File: config.mk
export PLATFORM = asap7
export DESIGN_NAME = lsu_spram
export DESIGN_NICKNAME = d
export VERILOG_FILES = /design/src/rtl/lsu_spram.sv
export SDC_FILE = /design/constraint.sdc
export NUM_CORES = 1
export LEC_CHECK = 0
export BUFFER_PORTS_ARGS = -buffer_cell BUFx2_ASAP7_75t_R
export CAP_MARGIN = 30
export CORE_UTILIZATION = 53
export CORNER = BC
export DETAILED_ROUTE_END_ITERATION = 8
export GPL_ROUTABILITY_DRIVEN = 0
export MAX_ROUTING_LAYER = M5
export PLACE_DENSITY = 0.82
export SETUP_SLACK_MARGIN = 20.0
export SYNTH_ARGS = -nofsm -noshare
export SYNTH_HDL_FRONTEND = slang
export SYNTH_SLANG_ARGS = --single-unit
File: constraint.sdc
# times in ps, capacitances in fF
create_clock -name clk -period 432 [get_ports clk]
set_input_delay 43.2 -clock clk [delete_from_list [all_inputs] [get_ports clk]]
set_output_delay 43.2 -clock clk [all_outputs]
set_load 5 [all_outputs]
File: src/rtl/lsu_spram.sv
// Load/store unit in front of a single-port SRAM: decodes core requests into word
// address, lane-replicated write data and byte enables, then extends the returned load data.
module lsu_spram #(
    parameter logic [31:0] BASE_ADDR = 32'h0001_0000
) (
    input  logic        clk,
    input  logic        rst,
    input  logic        req_valid,
    output logic        req_ready,
    input  logic        req_we,
    input  logic [2:0]  req_funct3,
    input  logic [31:0] req_addr,
    input  logic [31:0] req_wdata,
    output logic        rsp_valid,
    input  logic        rsp_ready,
    output logic [31:0] rsp_rdata,
    output logic        rsp_error,
    output logic [13:0] mem_addr,
    output logic [31:0] mem_wdata,
    output logic        mem_wen,
    output logic [3:0]  mem_ben,
    input  logic [31:0] mem_rdata
);

    typedef enum logic [1:0] {IDLE, MEM, LWAIT, RESP} state_t;

    state_t      state, state_nxt;
    logic [2:0]  funct3_q;
    logic [1:0]  lane_q;
    logic        we_q;

    logic [31:0] off;
    logic        accept;
    logic        dec_err;
    logic [31:0] st_wdata;
    logic [3:0]  st_ben;
    logic [31:0] sh;
    logic [31:0] ld_data;

    assign off       = req_addr - BASE_ADDR;
    assign req_ready = (state == IDLE) && !rst;
    assign accept    = req_valid && req_ready;

    // NOTE: every variable written in always_comb gets a default first, so no path leaves it unassigned and no latch is inferred.
    always_comb begin
        dec_err = (off[31:16] != 16'd0);
        case (req_funct3)
            3'b000, 3'b100: ;
            3'b001, 3'b101: if (req_addr[0]) dec_err = 1'b1;
            3'b010:         if (req_addr[1:0] != 2'b00) dec_err = 1'b1;
            default:        dec_err = 1'b1;
        endcase
        if (req_we && req_funct3[2]) dec_err = 1'b1;
    end

    // Sub-word stores replicate the data on every lane; byte enables pick the target lane.
    always_comb begin
        st_wdata = req_wdata;
        st_ben   = 4'b1111;
        case (req_funct3[1:0])
            2'b00: begin
                st_wdata = {4{req_wdata[7:0]}};
                st_ben   = 4'b0001 << req_addr[1:0];
            end
            2'b01: begin
                st_wdata = {2{req_wdata[15:0]}};
                st_ben   = req_addr[1] ? 4'b1100 : 4'b0011;
            end
            default: ;
        endcase
    end

    always_comb begin
        sh      = mem_rdata >> {lane_q, 3'b000};
        ld_data = mem_rdata;
        case (funct3_q)
            3'b000:  ld_data = {{24{sh[7]}}, sh[7:0]};
            3'b100:  ld_data = {24'd0, sh[7:0]};
            3'b001:  ld_data = {{16{sh[15]}}, sh[15:0]};
            3'b101:  ld_data = {16'd0, sh[15:0]};
            default: ld_data = mem_rdata;
        endcase
    end

    always_comb begin
        state_nxt = state;
        case (state)
            IDLE:    if (accept) state_nxt = dec_err ? RESP : MEM;
            MEM:     state_nxt = we_q ? RESP : LWAIT;
            LWAIT:   state_nxt = RESP;
            RESP:    if (rsp_ready) state_nxt = IDLE;
            default: state_nxt = IDLE;
        endcase
    end

    // NOTE: sequential state uses non-blocking assignments so all registers update together at the edge.
    always_ff @(posedge clk or posedge rst) begin
        if (rst) state <= IDLE;
        else     state <= state_nxt;
    end

    always_ff @(posedge clk or posedge rst) begin
        if (rst) begin
            funct3_q  <= 3'd0;
            lane_q    <= 2'd0;
            we_q      <= 1'b0;
            rsp_valid <= 1'b0;
            rsp_rdata <= 32'd0;
            rsp_error <= 1'b0;
            mem_addr  <= 14'd0;
            mem_wdata <= 32'd0;
            mem_wen   <= 1'b0;
            mem_ben   <= 4'd0;
        end else begin
            case (state)
                IDLE: if (accept) begin
                    funct3_q <= req_funct3;
                    lane_q   <= req_addr[1:0];
                    we_q     <= req_we;
                    if (dec_err) begin
                        rsp_valid <= 1'b1;
                        rsp_error <= 1'b1;
                        rsp_rdata <= 32'd0;
                    end else begin
                        mem_addr <= off[15:2];
                        mem_wen  <= req_we;
                        mem_ben  <= req_we ? st_ben : 4'd0;
                        if (req_we) mem_wdata <= st_wdata;
                    end
                end
                MEM: begin
                    // The SRAM samples on this edge; dropping the strobe keeps each write one cycle wide.
                    mem_wen <= 1'b0;
                    mem_ben <= 4'd0;
                    if (we_q) begin
                        rsp_valid <= 1'b1;
                        rsp_error <= 1'b0;
                        rsp_rdata <= 32'd0;
                    end
                end
                LWAIT: begin
                    rsp_valid <= 1'b1;
                    rsp_error <= 1'b0;
                    rsp_rdata <= ld_data;
                end
                RESP: if (rsp_ready) rsp_valid <= 1'b0;
                default: ;
            endcase
        end
    end

endmodule

### Word-level counts from Yosys, hierarchy flattened

Cells that the tools add are included.

| storage, ports and cells | value |
|---|---|
| register bits | 93 |
| output and inout port bits | 86 |
| input bits | 104 |
| logic and storage cells | 83 |

| operators by class | value |
|---|---|
| bitwise gates (word level) | 1 |
| add/subtract/negate cells | 1 |
| shift operators | 2 |
| equal/unequal tests | 16 |
| reduce and logical (&&, ||, !) cells | 21 |
| mux-type cells | 31 |

Operators with widths:

| kind | number |
|---|---|
| 32-bit one-hot mux with 4 select lines | 1 |
| 32-bit two-way mux | 3 |
| 32-bit one-hot mux with 3 select lines | 1 |
| 32-bit one-hot mux with 2 select lines | 1 |
| 32-bit by 5-bit right shift with 16-bit output | 1 |
| 32-bit by 17-bit subtractor with 32-bit output (second input constant) | 1 |
| 4-bit two-way mux | 4 |
| 4-bit one-hot mux with 2 select lines | 2 |
| 16-bit nonzero test | 1 |
| 3-bit equality test (second input constant) | 4 |
| 4-bit AND reduction | 3 |
| 1-bit two-way mux | 11 |
| 2-bit != test (second input constant) | 5 |
| 2-bit one-hot mux with 4 select lines | 1 |
| 3-bit by 1-bit equality test with 1-bit output (second input constant) | 2 |
| 3-bit zero test | 2 |
| 2-bit two-way mux | 3 |
| 1-bit one-hot mux with 3 select lines | 2 |
| 3-bit AND reduction | 2 |
| 2-bit by 1-bit equality test with 1-bit output (second input constant) | 2 |
| 2-bit equality test (second input constant) | 2 |
| 2-bit zero test | 2 |
| 1-bit one-hot mux with 4 select lines | 1 |
| 2-bit AND reduction | 2 |
| other kinds (9) | 13 |

### Depth between registers and ports, before layout

Gate-level depths: netlist of run 1.

| logic depth | value |
|---|---|
| word-level depth | 8 |
| mapped depth | 8 |
| depth with buffers taken out | 5 |

### Least setup slack after synthesis of run 1

Ideal clock, no wire load.

| timing path | value |
|---|---|
| path kind | in2reg |
| start point | in rst |
| end point | reg mem_wdata[24] |
| path slack | 23.9 ps |
| buffers on the path | 1 |
| data arrival time | 393.1 ps |
| data required time | 417.1 ps |
| stages on the path | 6 |
| library setup time | 14.9 ps |
| path through | INVx1 > AND3x2 > NAND3x1 > BUFx2 > OA21x2 > AOI21x1 |

| between the ends | value |
|---|---|
| longest elaborated chain between the ends | 4 |

RTL lines:

| item | RTL line | text |
|---|---|---|
| start: declaration | 7 | `input logic rst,` |
| 1-bit zero test (no source line) | - |  |
| 1-bit logical AND | 41 | `assign req_ready = (state == IDLE) && !rst;` |
| 1-bit logical AND | 42 | `assign accept = req_valid && req_ready;` |
| 4-bit AND reduction (no source line) | - |  |
| end signal: assignment | 128 | `if (req_we) mem_wdata <= st_wdata;` |
| end: declaration | 19 | `output logic [31:0] mem_wdata,` |

Every way passes these cells.
A chain may end at the register's enable or synchronous reset.

### Worst setup path after layout of run 1

| timing path | value |
|---|---|
| start point | reg state[1] |
| end point | reg mem_wdata[14] |

| between the ends | value |
|---|---|
| longest elaborated chain between the ends | 4 |

RTL lines:

| item | RTL line | text |
|---|---|---|
| start: declaration | 27 | `state_t state, state_nxt;` |
| start signal: assignment | 99 | `else state <= state_nxt;` |
| 2-bit zero test * | 41, 115 |  |
| 1-bit logical AND | 41 |  |
| 1-bit logical AND | 42 |  |
| 4-bit AND reduction (no source line) * | - |  |

Every way passes the cells marked *; elsewhere a longest branch is shown, timed or not.

==> results of run 1 <==
==> logic make-up after synthesis <==
group | Yosys count | share of synthesized area (%)
AO/OA/AOI/OAI | 223 | 31.2
XOR/XNOR | 1 | 0.198
buffers and inverters | 167 | 11.1
flip-flops | 93 | 43.5
other | 1 | 0.0540
AND/OR/NAND/NOR | 122 | 13.9
==> state kept, by name (all words and copies together) (netlist names) <==
name	cells
funct3_q	3
mem_addr	14
state	2
rsp_valid	1
we_q	1
rsp_rdata	32
mem_wen	1
rsp_error	1
lane_q	2
mem_ben	4
mem_wdata	32
==> layer usage <==
layer | vias up | GRT usage, % | part of all wire, %
M5 | 0 | 4.07 | 4.8
M4 | 115 | 3.58 | 13
M2 | 3572 | 26.3 | 34
M1 | 2496 | - | -
M3 | 589 | 22.7 | 49
M7 | - | - | 0
M6 | 0 | - | 0
==> report_power, final <==
part	switching, mW	total (mW)	internal (mW)
Combinational	0.357	0.614	0.257
Clock	0.113	0.198	0.0848
Sequential	0.0385	0.369	0.330
==> cells in the final DEF (no fill, tap or decap), types with 2 or more instances in the layout <==
cell type      n
BUFx3          4
BUFx2        190
OA21x2        61
NOR2x1         5
OA211x2       23
OAI21x1       11
AND3x1         3
INVx1        126
OR4x1          8
OR2x2          8
AOI211x1       7
AO32x1         8
AND2x2        24
AOI21x1       11
NAND2x1       28
AO21x1        53
OR3x1         38
INVx4          2
TIEHIx1       93
BUFx4          9
AO22x1        16
AO221x1       30
DFFASRHQNx1   93
==> path summary, 6_finish.rpt <==
path,startpoint,end,slack [ps],cells after the start
worst max-delay path,state[1],mem_wdata[14],121,6
worst min register to register,rsp_valid,rsp_valid,40,1
min in group asynchronous,rst,mem_addr[5],18,3
worst max register to register,state[1],mem_wdata[14],121,6
max in group asynchronous,rst,mem_wdata[25],370,3
worst min-delay path,req_addr[14],mem_addr[12],5,2
==> layout make-up <==
type	count	area, µm²
Clock buffer	12	1.40
Tie cell	93	4.07
Sequential cell	93	35.3
Inverter	127	5.57
Fill cell	817	49.3
Timing Repair Buffer	194	14.3
Multi-Input combinational cell	346	36.7
Clock inverter	4	0.350
Tap cell	90	2.62
==> stage by stage <==
step	instance area, µm²	cells	hold WS, ps	setup slack, ps	power (mW)
finish	100	959	4.52	121	1.18
floorplan	85.0	699	36.9	23.9	0.890
CTS	100	959	3.68	128	1.18
global placement	98.5	943	38.4	112	0.977
global route	100	959	1.29	115	1.22
detailed placement	98.5	943	39.5	107	0.990
==> flow_metrics.env, run 1 <==
export IMPL_status="completed"
export IMPL_cp_arrival_ps=355
export IMPL_synth_top_area_share_pct=43.5
export IMPL_setup_violations=0
export IMPL_tritoncts="built"
export IMPL_irDropWorstVdd_uv=3810
export IMPL_rsz0062_at_grt="no"
export IMPL_critical_path_max_stage_delay_ps=67
export IMPL_cts_resized=0
export IMPL_postSynthCellCount=607
export IMPL_power_density_mw_per_mm2=11800
export IMPL_finalWirelength_um=1960
export IMPL_crit_buf_inv=1
export IMPL_p_leak_nw=50.4
export IMPL_vias=6772
export IMPL_dr_wl_m4_um=254
export IMPL_clock_root_buffer="BUFx4"
export IMPL_nets=968
export IMPL_yosys_area_top_type="DFFASRHQNx1"
export IMPL_first_global_vias=6432
export IMPL_drt_first_pass_iters=4
export IMPL_hold_viol=0
export IMPL_grt_usage_pct=15.0
export IMPL_path_clk_slew_ps=22
export IMPL_cts_htree_levels=3
export IMPL_dp_final_hpwl_um=1510
export IMPL_worst_path_max_fanout=33
export IMPL_cts_buffer_depth=2
export IMPL_rows=45
export IMPL_hold_buffers=0
export IMPL_utilization_pct=67.0
export IMPL_critPathTopFamily="simple AND/OR/NAND/NOR gates"
export IMPL_synth_distinct_cells=35
export IMPL_antenna_left=0
export IMPL_finalCriticalPeriod_ps=311
export IMPL_die_w_um=14.4
export IMPL_fin_crit_sh_pct=72.0
export IMPL_drive_gt1_share_pct=38.3
export IMPL_initialDrtViolationCount=196
export IMPL_die_h_um=14.4
export IMPL_port_buffers=189
export IMPL_cpMaxStageDelayCell="DFFASRHQNx1"
export IMPL_critPathCaptureType="flip-flop"
export IMPL_synthFlopType="DFFASRHQNx1"
export IMPL_cts_buffers=9
export IMPL_synth_area_leaders="DFFASRHQNx1 (44%), OA21x2 (7.7%), INVx1 (6.9%)"
export IMPL_yosys_top_cells_count="INVx1 (127), DFFASRHQNx1 (93), OA21x2 (61)"
export IMPL_antennaDiodeCount=0
export IMPL_ys_warnings_count=1
export IMPL_viasPerCell=7.06
export IMPL_grt_pass1_wl_um=3110
export IMPL_drcViolationCount=0
export IMPL_clkSinkCount=93
export IMPL_ys_seq_area_share_pct=43.5
export IMPL_synth_area_per_cell_um2=0.133
export IMPL_grt_ovfl_total=0
export IMPL_worstSetupStartpointType="flip-flop"
export IMPL_worstPathCellList="AND2x2 -> AND3x2 -> NAND3x1 -> BUFx3 -> NOR2x2 -> OA21x2"
export IMPL_yosysMostFrequentCell="INVx1"
export IMPL_insertion_delay_ps=49
export IMPL_cp_required_ps=476
export IMPL_ys_async_sr_fraction_pct=100
export IMPL_fmax_mhz=3210
export IMPL_area_growth_synth_to_final_pct=23.8
export IMPL_routed_wl_m3_um=954
export IMPL_ys_ff_latch=93
export IMPL_cap_violations=0
export IMPL_wire_per_inst_um=2.05
export IMPL_criticalPathCategory="reg -> reg"
export IMPL_finalClockSkew_ps=2.85
export IMPL_fp_coreArea_um2=150
export IMPL_cts_setup_buffers=0
export IMPL_netlist_area_um2=81.0
export IMPL_drv_slew=0
export IMPL_setup_tns_final_ps=0
export IMPL_hp_class="in -> reg"
export IMPL_initial_core_util_pct=54.2
export IMPL_tightest_slew_ps=135
export IMPL_wirelength_m2_um=661
export IMPL_num_io_pins=190
export IMPL_grt_max_degree=96
export IMPL_max_slew_margin_pct=57.9
export IMPL_dieArea_um2=206
Power figures use the tool's default switching activity.
==> run 2: changes to the inputs <==
--- a/config.mk
+++ b/config.mk
@@ -5,14 +5,15 @@
 export SDC_FILE = /design/constraint.sdc
 export NUM_CORES = 1
 export LEC_CHECK = 0
+export ABC_AREA = 1
 export BUFFER_PORTS_ARGS = -buffer_cell BUFx2_ASAP7_75t_R
 export CAP_MARGIN = 30
-export CORE_UTILIZATION = 53
+export CORE_UTILIZATION = 54
 export CORNER = BC
 export DETAILED_ROUTE_END_ITERATION = 8
 export GPL_ROUTABILITY_DRIVEN = 0
 export MAX_ROUTING_LAYER = M5
-export PLACE_DENSITY = 0.82
+export PLACE_DENSITY = 0.83
 export SETUP_SLACK_MARGIN = 20.0
 export SYNTH_ARGS = -nofsm -noshare
 export SYNTH_HDL_FRONTEND = slang
==> constraint.sdc (replaced) <==
# times in ps, capacitances in fF
create_clock -name clk -period 295 [get_ports clk]
set_input_delay 29.5 -clock clk [delete_from_list [all_inputs] [get_ports clk]]
set_output_delay 29.5 -clock clk [all_outputs]
set_load 5 [all_outputs]
==> run 2 against run 1 <==
Net effect:
- largest power group unchanged
- combinational power up 87%
- final cell count up 12%
- register-to-register slack worse by 85 ps
- count of clock-buffer cells in the layout down 2
- sequential share of layout area down 2.5 points
- critical path type unchanged
- area after synthesis up 4.5%
- global-route usage down 0.60 points
- clock skew up 0.36 ps
- first-iteration DRC count down 38%
- worst setup slack worse by 85 ps
- via count down 1.2%
- largest cell class unchanged
==> flow_metrics.env, run 2 <==
export IMPL_status="completed"
export IMPL_post_place_ws_ps=46.0
export IMPL_finalClockSkew_ps=3.21
export IMPL_grt_max_degree=94
export IMPL_worstSetupStartpointType="flip-flop"
export IMPL_ys_async_sr_fraction_pct=100
export IMPL_hold_viol=0
export IMPL_max_slew_margin_pct=47.1
export IMPL_worst_path_max_fanout=26
export IMPL_setup_violations=0
export IMPL_hp_class="in -> async"
export IMPL_reg_largest_list="mem_wdata (32), rsp_rdata (32), mem_addr (14)"
export IMPL_cp_required_ps=332
export IMPL_cts_buffers=9
export IMPL_clock_root_buffer="BUFx4"
export IMPL_p_leak_nw=58.0
export IMPL_cts_buffer_depth=2
export IMPL_cp_arrival_ps=296
export IMPL_yosys_top_cells_count="INVx1 (139), DFFASRHQNx1 (93), OAI21x1 (85)"
export IMPL_drt_first_pass_iters=4
export IMPL_first_global_vias=6431
export IMPL_cts_htree_levels=3
export IMPL_synthFlopType="DFFASRHQNx1"
export IMPL_path_clk_slew_ps=21
export IMPL_grt_usage_pct=14.4
export IMPL_yosys_area_top_type="DFFASRHQNx1"
export IMPL_synth_area_leaders="DFFASRHQNx1 (42%), OAI21x1 (12%), INVx1 (7.2%)"
export IMPL_initial_core_util_pct=54.7
export IMPL_drcViolationCount=0
export IMPL_criticalPathCategory="reg -> reg"
export IMPL_final_common_cell="BUFx2"
export IMPL_area_growth_synth_to_final_pct=27.4
export IMPL_hold_buffers=27
export IMPL_drive_gt1_share_pct=36.6
export IMPL_insertion_delay_ps=49
export IMPL_ys_ff_latch=93
export IMPL_rsz0062_at_grt="no"
export IMPL_fin_crit_sh_pct=87.9
export IMPL_die_w_um=14.5
export IMPL_fillers=881
export IMPL_finalWirelength_um=1890
export IMPL_grt_ovfl_total=0
export IMPL_wirelength_m2_um=643
export IMPL_antenna_left=0
export IMPL_nets=1077
export IMPL_wire_per_inst_um=1.76
export IMPL_worst_slack_ps=35.7
export IMPL_rows=46
export IMPL_cpMaxStageDelayCell="DFFASRHQNx1"
export IMPL_fp_coreArea_um2=155
export IMPL_irDropWorstVdd_uv=6820
export IMPL_power_density_mw_per_mm2=18900
export IMPL_instances_no_fill=1070
export IMPL_port_buffers=189
export IMPL_die_h_um=14.5
export IMPL_finalCriticalPeriod_ps=259
export IMPL_grt_pass1_wl_um=3030
export IMPL_antennaDiodeCount=0
export IMPL_worstPathCellList="AND3x1 -> NAND2x2 -> INVx3 -> NAND2x2 -> NOR2x2 -> BUFx6f -> NAND2x1 -> OA21x2"
export IMPL_synth_distinct_cells=27
export IMPL_ys_seq_area_share_pct=41.6
export IMPL_tightest_slew_ps=169
export IMPL_yosysMostFrequentCell="INVx1"
export IMPL_setup_tns_final_ps=0
export IMPL_cts_resized=0
export IMPL_dieArea_um2=211
export IMPL_cap_violations=0
export IMPL_critPathCaptureType="flip-flop"
export IMPL_dp_final_hpwl_um=1470
export IMPL_critical_path_max_stage_delay_ps=60
export IMPL_drv_slew=0
export IMPL_cts_setup_buffers=0
export IMPL_fmax_mhz=3860
export IMPL_ys_warnings_count=1
export IMPL_clkSinkCount=93
export IMPL_dr_wl_m4_um=215
export IMPL_postSynthCellCount=665
export IMPL_synth_area_per_cell_um2=0.127
export IMPL_viasPerCell=6.26
export IMPL_num_io_pins=190
export IMPL_netlist_area_um2=84.7
export IMPL_final_cell_mix="BUFx2 (225), INVx1 (138), DFFASRHQNx1 (93), TIEHIx1 (93), OAI21x1 (85)"
export IMPL_routed_wl_m3_um=920
export IMPL_cp_common_cell="NAND2x2"
export IMPL_synth_top_area_share_pct=41.6
export IMPL_initialDrtViolationCount=121
export IMPL_dp_cells=1018
export IMPL_tritoncts="built"
export IMPL_vias=6694
[run 2: cell types whose count changed in the layout (fill, tap and decap cells not counted), sizes merged, moves of 9 or more]
cell and change:
NOR2 +61, OA21 -23, OR3 -37, OAI21 +74
AND3 +9, INV +18, AO21 +22, BUF +42
AO22 -16, OA211 -19, NAND2 +27, AO221 -24
[run 2: final timing paths]
| kind | from | slack [ps] | endpoint | depth (start not counted) |
|---|---|---|---|---|
| worst min register to register | rsp_rdata[20] | 38 | rsp_rdata[20] | 1 |
| worst max register to register | state[0] | 36 | mem_wdata[10] | 8 |
| max in group asynchronous | rst | 236 | rsp_rdata[8] | 3 |
| worst max-delay path | state[0] | 36 | mem_wdata[10] | 8 |
| min in group clk | mem_rdata[2] | 2 | rsp_rdata[2] | 4 |
| worst min-delay path | rst | 2 | rsp_rdata[20] | 3 |
[run 2: per-layer routing]
metal	up-vias	track usage [%]	share of wire, %
M1	2614	-	-
M2	3520	24.1	34
M3	443	22.0	49
M4	117	3.74	11
M5	0	4.58	5.7
M6	0	-	0
M7	-	-	0
[run 2: layout make-up]
| class | count | area [µm²] | share of cell area [%] |
|---|---|---|---|
| Tap cell | 92 | 2.68 | 2.49 |
| Timing Repair Buffer | 238 | 17.8 | 16.5 |
| Clock buffer | 10 | 1.15 | 1.07 |
| Sequential cell | 93 | 35.3 | 32.7 |
| Multi-Input combinational cell | 395 | 40.0 | 37.1 |
| Inverter | 143 | 6.37 | 5.91 |
| Clock inverter | 6 | 0.554 | 0.514 |
| Tie cell | 93 | 4.07 | 3.77 |
[run 2: cells by family after synthesis]
kind of cell	share of synthesized area [%]
compound gates	27.3
simple gates	19.9
buf+inv	11.1
flops	41.6
other cells	0.0516
[run 2: metrics by stage]
| step | util, % | instance area (µm²) | hold WS (ps) | power (mW) |
|---|---|---|---|---|
| 4_1_cts | 69.2 | 107 | 0.133 | 2.04 |
| 3_5_place_dp | 66.8 | 104 | 38.0 | 1.75 |
| 2_1_floorplan | - | 88.7 | 24.6 | 1.58 |
| 3_3_place_gp | 66.8 | 104 | 37.8 | 1.74 |
| 6_report | 69.6 | 108 | 1.71 | 2.04 |
| 5_1_grt | 69.6 | 108 | 0.278 | 2.11 |
[run 2: where the power goes]
part | switching, mW | internal (mW)
combinational | 0.711 | 0.440
clock | 0.178 | 0.111
sequential | 0.0790 | 0.520
[run 2: worst max-delay path, delay by kind of cell (launching register included)]
kind                   cells  cell delay, ps
buffers and inverters      2              46
flip-flops                 1              60
AO/OA/AOI/OAI              1              16
AND/OR/NAND/NOR            5             112
==> run 3: changes to the inputs <==
--- a/config.mk
+++ b/config.mk
@@ -8,6 +8,8 @@
 export ABC_AREA = 1
 export BUFFER_PORTS_ARGS = -buffer_cell BUFx2_ASAP7_75t_R
 export CAP_MARGIN = 30
+export CORE_ASPECT_RATIO = 0.8
+export CORE_MARGIN = 0.75
 export CORE_UTILIZATION = 54
 export CORNER = BC
 export DETAILED_ROUTE_END_ITERATION = 8
==> run 3 against run 2 <==
Net effect:
- first-iteration DRC count up 41%
- core utilization shrank 0.86 points
- combinational power about the same
- die area decreased by 6.7%
- critical path depth did not move
- hold slack got worse by 0.12 ps
- sequential power barely moved
- critical path type unchanged
- clock skew rose by 0.25 ps
- register-to-register slack gained 16 ps
- flip-flop and latch count is the same
- final cell count down 2.1%
==> flow_metrics.env, run 3 (synthesis results as in run 2) <==
export IMPL_status="completed"
export IMPL_setup_tns_final_ps=0
export IMPL_cts_setup_buffers=0
export IMPL_drcViolationCount=0
export IMPL_cts_buffers=9
export IMPL_dp_cells=1010
export IMPL_fillers=864
export IMPL_cts_htree_levels=3
export IMPL_crit_path_end="mem_wdata[18]"
export IMPL_placedInstanceArea_um2=104
export IMPL_clkSinkCount=93
export IMPL_switching_share_pct=47.5
export IMPL_hp_class="in -> async"
export IMPL_max_slew_margin_pct=46.1
export IMPL_worstPathCellList="AND3x1 -> NAND2x2 -> INVx3 -> NAND2x2 -> NOR2x2 -> BUFx6f -> NOR2x1 -> AO21x2"
export IMPL_cap_violations=0
export IMPL_hold_viol=0
export IMPL_power_density_mw_per_mm2=18700
export IMPL_power_frac_seq_pct=30.0
export IMPL_insertion_delay_ps=49
export IMPL_cp_depth=8
export IMPL_initialDrtViolationCount=171
export IMPL_setup_violations=0
export IMPL_antenna_left=0
export IMPL_cp_required_ps=330
export IMPL_worstSetupStartpointType="flip-flop"
export IMPL_clock_root_buffer="BUFx4"
export IMPL_final_common_cell="BUFx2"
export IMPL_crit_buf_inv=2
export IMPL_cpMaxStageDelayCell="DFFASRHQNx1"
export IMPL_path_clk_slew_ps=19
export IMPL_cts_buffer_depth=2
export IMPL_port_buffers=189
export IMPL_die_w_um=15.5
export IMPL_rr_worst_depth=8
export IMPL_critical_path_max_stage_delay_ps=60
export IMPL_tritoncts="built"
export IMPL_die_h_um=12.7
export IMPL_drive_gt1_share_pct=35.8
export IMPL_finalCriticalPeriod_ps=243
export IMPL_final_cell_mix="BUFx2 (215), INVx1 (138), DFFASRHQNx1 (93), TIEHIx1 (93), OAI21x1 (85)"
export IMPL_pwr_share_comb_pct=58.5
export IMPL_critical_path_startpoint="state[1]"
export IMPL_p_leak_nw=57.3
export IMPL_finalWirelength_um=1820
export IMPL_fmax_mhz=4110
export IMPL_dieArea_um2=197
export IMPL_vias=6671
export IMPL_hold_ws_ps=1.60
export IMPL_grt_ovfl_total=0
export IMPL_cp_arrival_ps=279
export IMPL_dp_final_hpwl_um=1410
export IMPL_drt_first_pass_iters=4
export IMPL_power_switching_mw=0.946
export IMPL_cp_common_cell="NAND2x2"
export IMPL_tightest_slew_ps=172
export IMPL_grt_max_degree=94
export IMPL_finalPower_mw=1.99
export IMPL_nets=1068
export IMPL_grt_usage_pct=14.9
export IMPL_instances_no_fill=1047
export IMPL_drv_slew=0
export IMPL_finalClockSkew_ps=3.46
export IMPL_first_global_vias=6230
export IMPL_r2r_start="state[1]"
export IMPL_fp_coreArea_um2=155
export IMPL_power_frac_clock_pct=11.6
export IMPL_rsz0062_at_grt="no"
export IMPL_grt_pass1_wl_um=2940
export IMPL_num_io_pins=190
export IMPL_wire_per_inst_um=1.74
export IMPL_rows=41
export IMPL_hold_buffers=24
export IMPL_rrSetupSlack_ps=52
export IMPL_intPower_mw=1.04
export IMPL_irDropWorstVdd_uv=8440
export IMPL_area_growth_synth_to_final_pct=25.7
export IMPL_cts_resized=0
export IMPL_worst_path_max_fanout=24
export IMPL_critPathCaptureType="flip-flop"
export IMPL_criticalPathCategory="reg -> reg"
export IMPL_initial_core_util_pct=54.7
export IMPL_crit_reg2reg_capture="mem_wdata[18]"
export IMPL_reg_largest_list="mem_wdata (32), rsp_rdata (32), mem_addr (14)"
export IMPL_viasPerCell=6.37
export IMPL_fin_crit_sh_pct=82.4
export IMPL_stdcell_area_um2=106
export IMPL_critPathTopFamily="simple AND/OR/NAND/NOR gates"
export IMPL_antennaDiodeCount=0
==> run 3: layout make-up <==
cell class              count  area [µm²]  area share [%]
clock buffers              10       0.991           0.931
clock inverters             2       0.175           0.164
flip-flops and latches     93        35.3            33.1
repair buffers            229        17.3            16.2
multi-input cells         395        40.0            37.5
tie cells                  93        4.07            3.82
inverters                 143        6.37            5.98
well taps                  82        2.39            2.25
==> run 3: worst min-delay path by stage <==
stage | from | to | slack (ps) | cells after the start
4_1_cts | req_addr[10] | mem_addr[8] | 2 | 3
5_1_grt | req_addr[11] | mem_addr[9] | 0.1 | 3
3_5_place_dp | rsp_rdata[10] | rsp_rdata[10] | 38 | 1
6_report | rst | mem_wdata[29] | 2 | 3
2_1_floorplan | rsp_ready | state[1] | 25 | 1
3_3_place_gp | rsp_rdata[24] | rsp_rdata[24] | 38 | 1
==> run 3: per-layer routing <==
| metal | routed length [µm] | track usage (%) | vias to the layer above |
|---|---|---|---|
| M1 | - | - | 2592 |
| M2 | 685 | 26.6 | 3511 |
| M3 | 845 | 21.6 | 438 |
| M4 | 188 | 3.79 | 130 |
| M5 | 102 | 4.35 | 0 |
| M6 | 0 | - | 0 |
| M7 | 0 | - | - |
==> run 3: power groups by stage <==
stage | combinational [mW] | clock, mW | sequential (mW)
2_1_floorplan | 0.990 | 0 | 0.592
3_3_place_gp | 1.15 | 0 | 0.608
3_5_place_dp | 1.16 | 0 | 0.608
4_1_cts | 1.16 | 0.234 | 0.597
5_1_grt | 1.21 | 0.247 | 0.601
6_report | 1.16 | 0.230 | 0.596
==> run 3: through the flow <==
stage / worst slack (ps) / util (%)
after detailed placement: 49.7 / 66.9
after floorplan: 37.8 / -
after CTS: 57.1 / 68.7
after global routing: 46.9 / 68.8
final: 51.9 / 68.8
after global placement: 52.6 / 66.9
==> run 3: worst reg2reg max path, delay by kind of cell (launching register included) <==
family | cells | stage delay (ps)
AOI/OAI and AO/OA | 1 | 14
and+or+nand+nor | 5 | 113
buffers and inverters | 2 | 43
DFF | 1 | 60
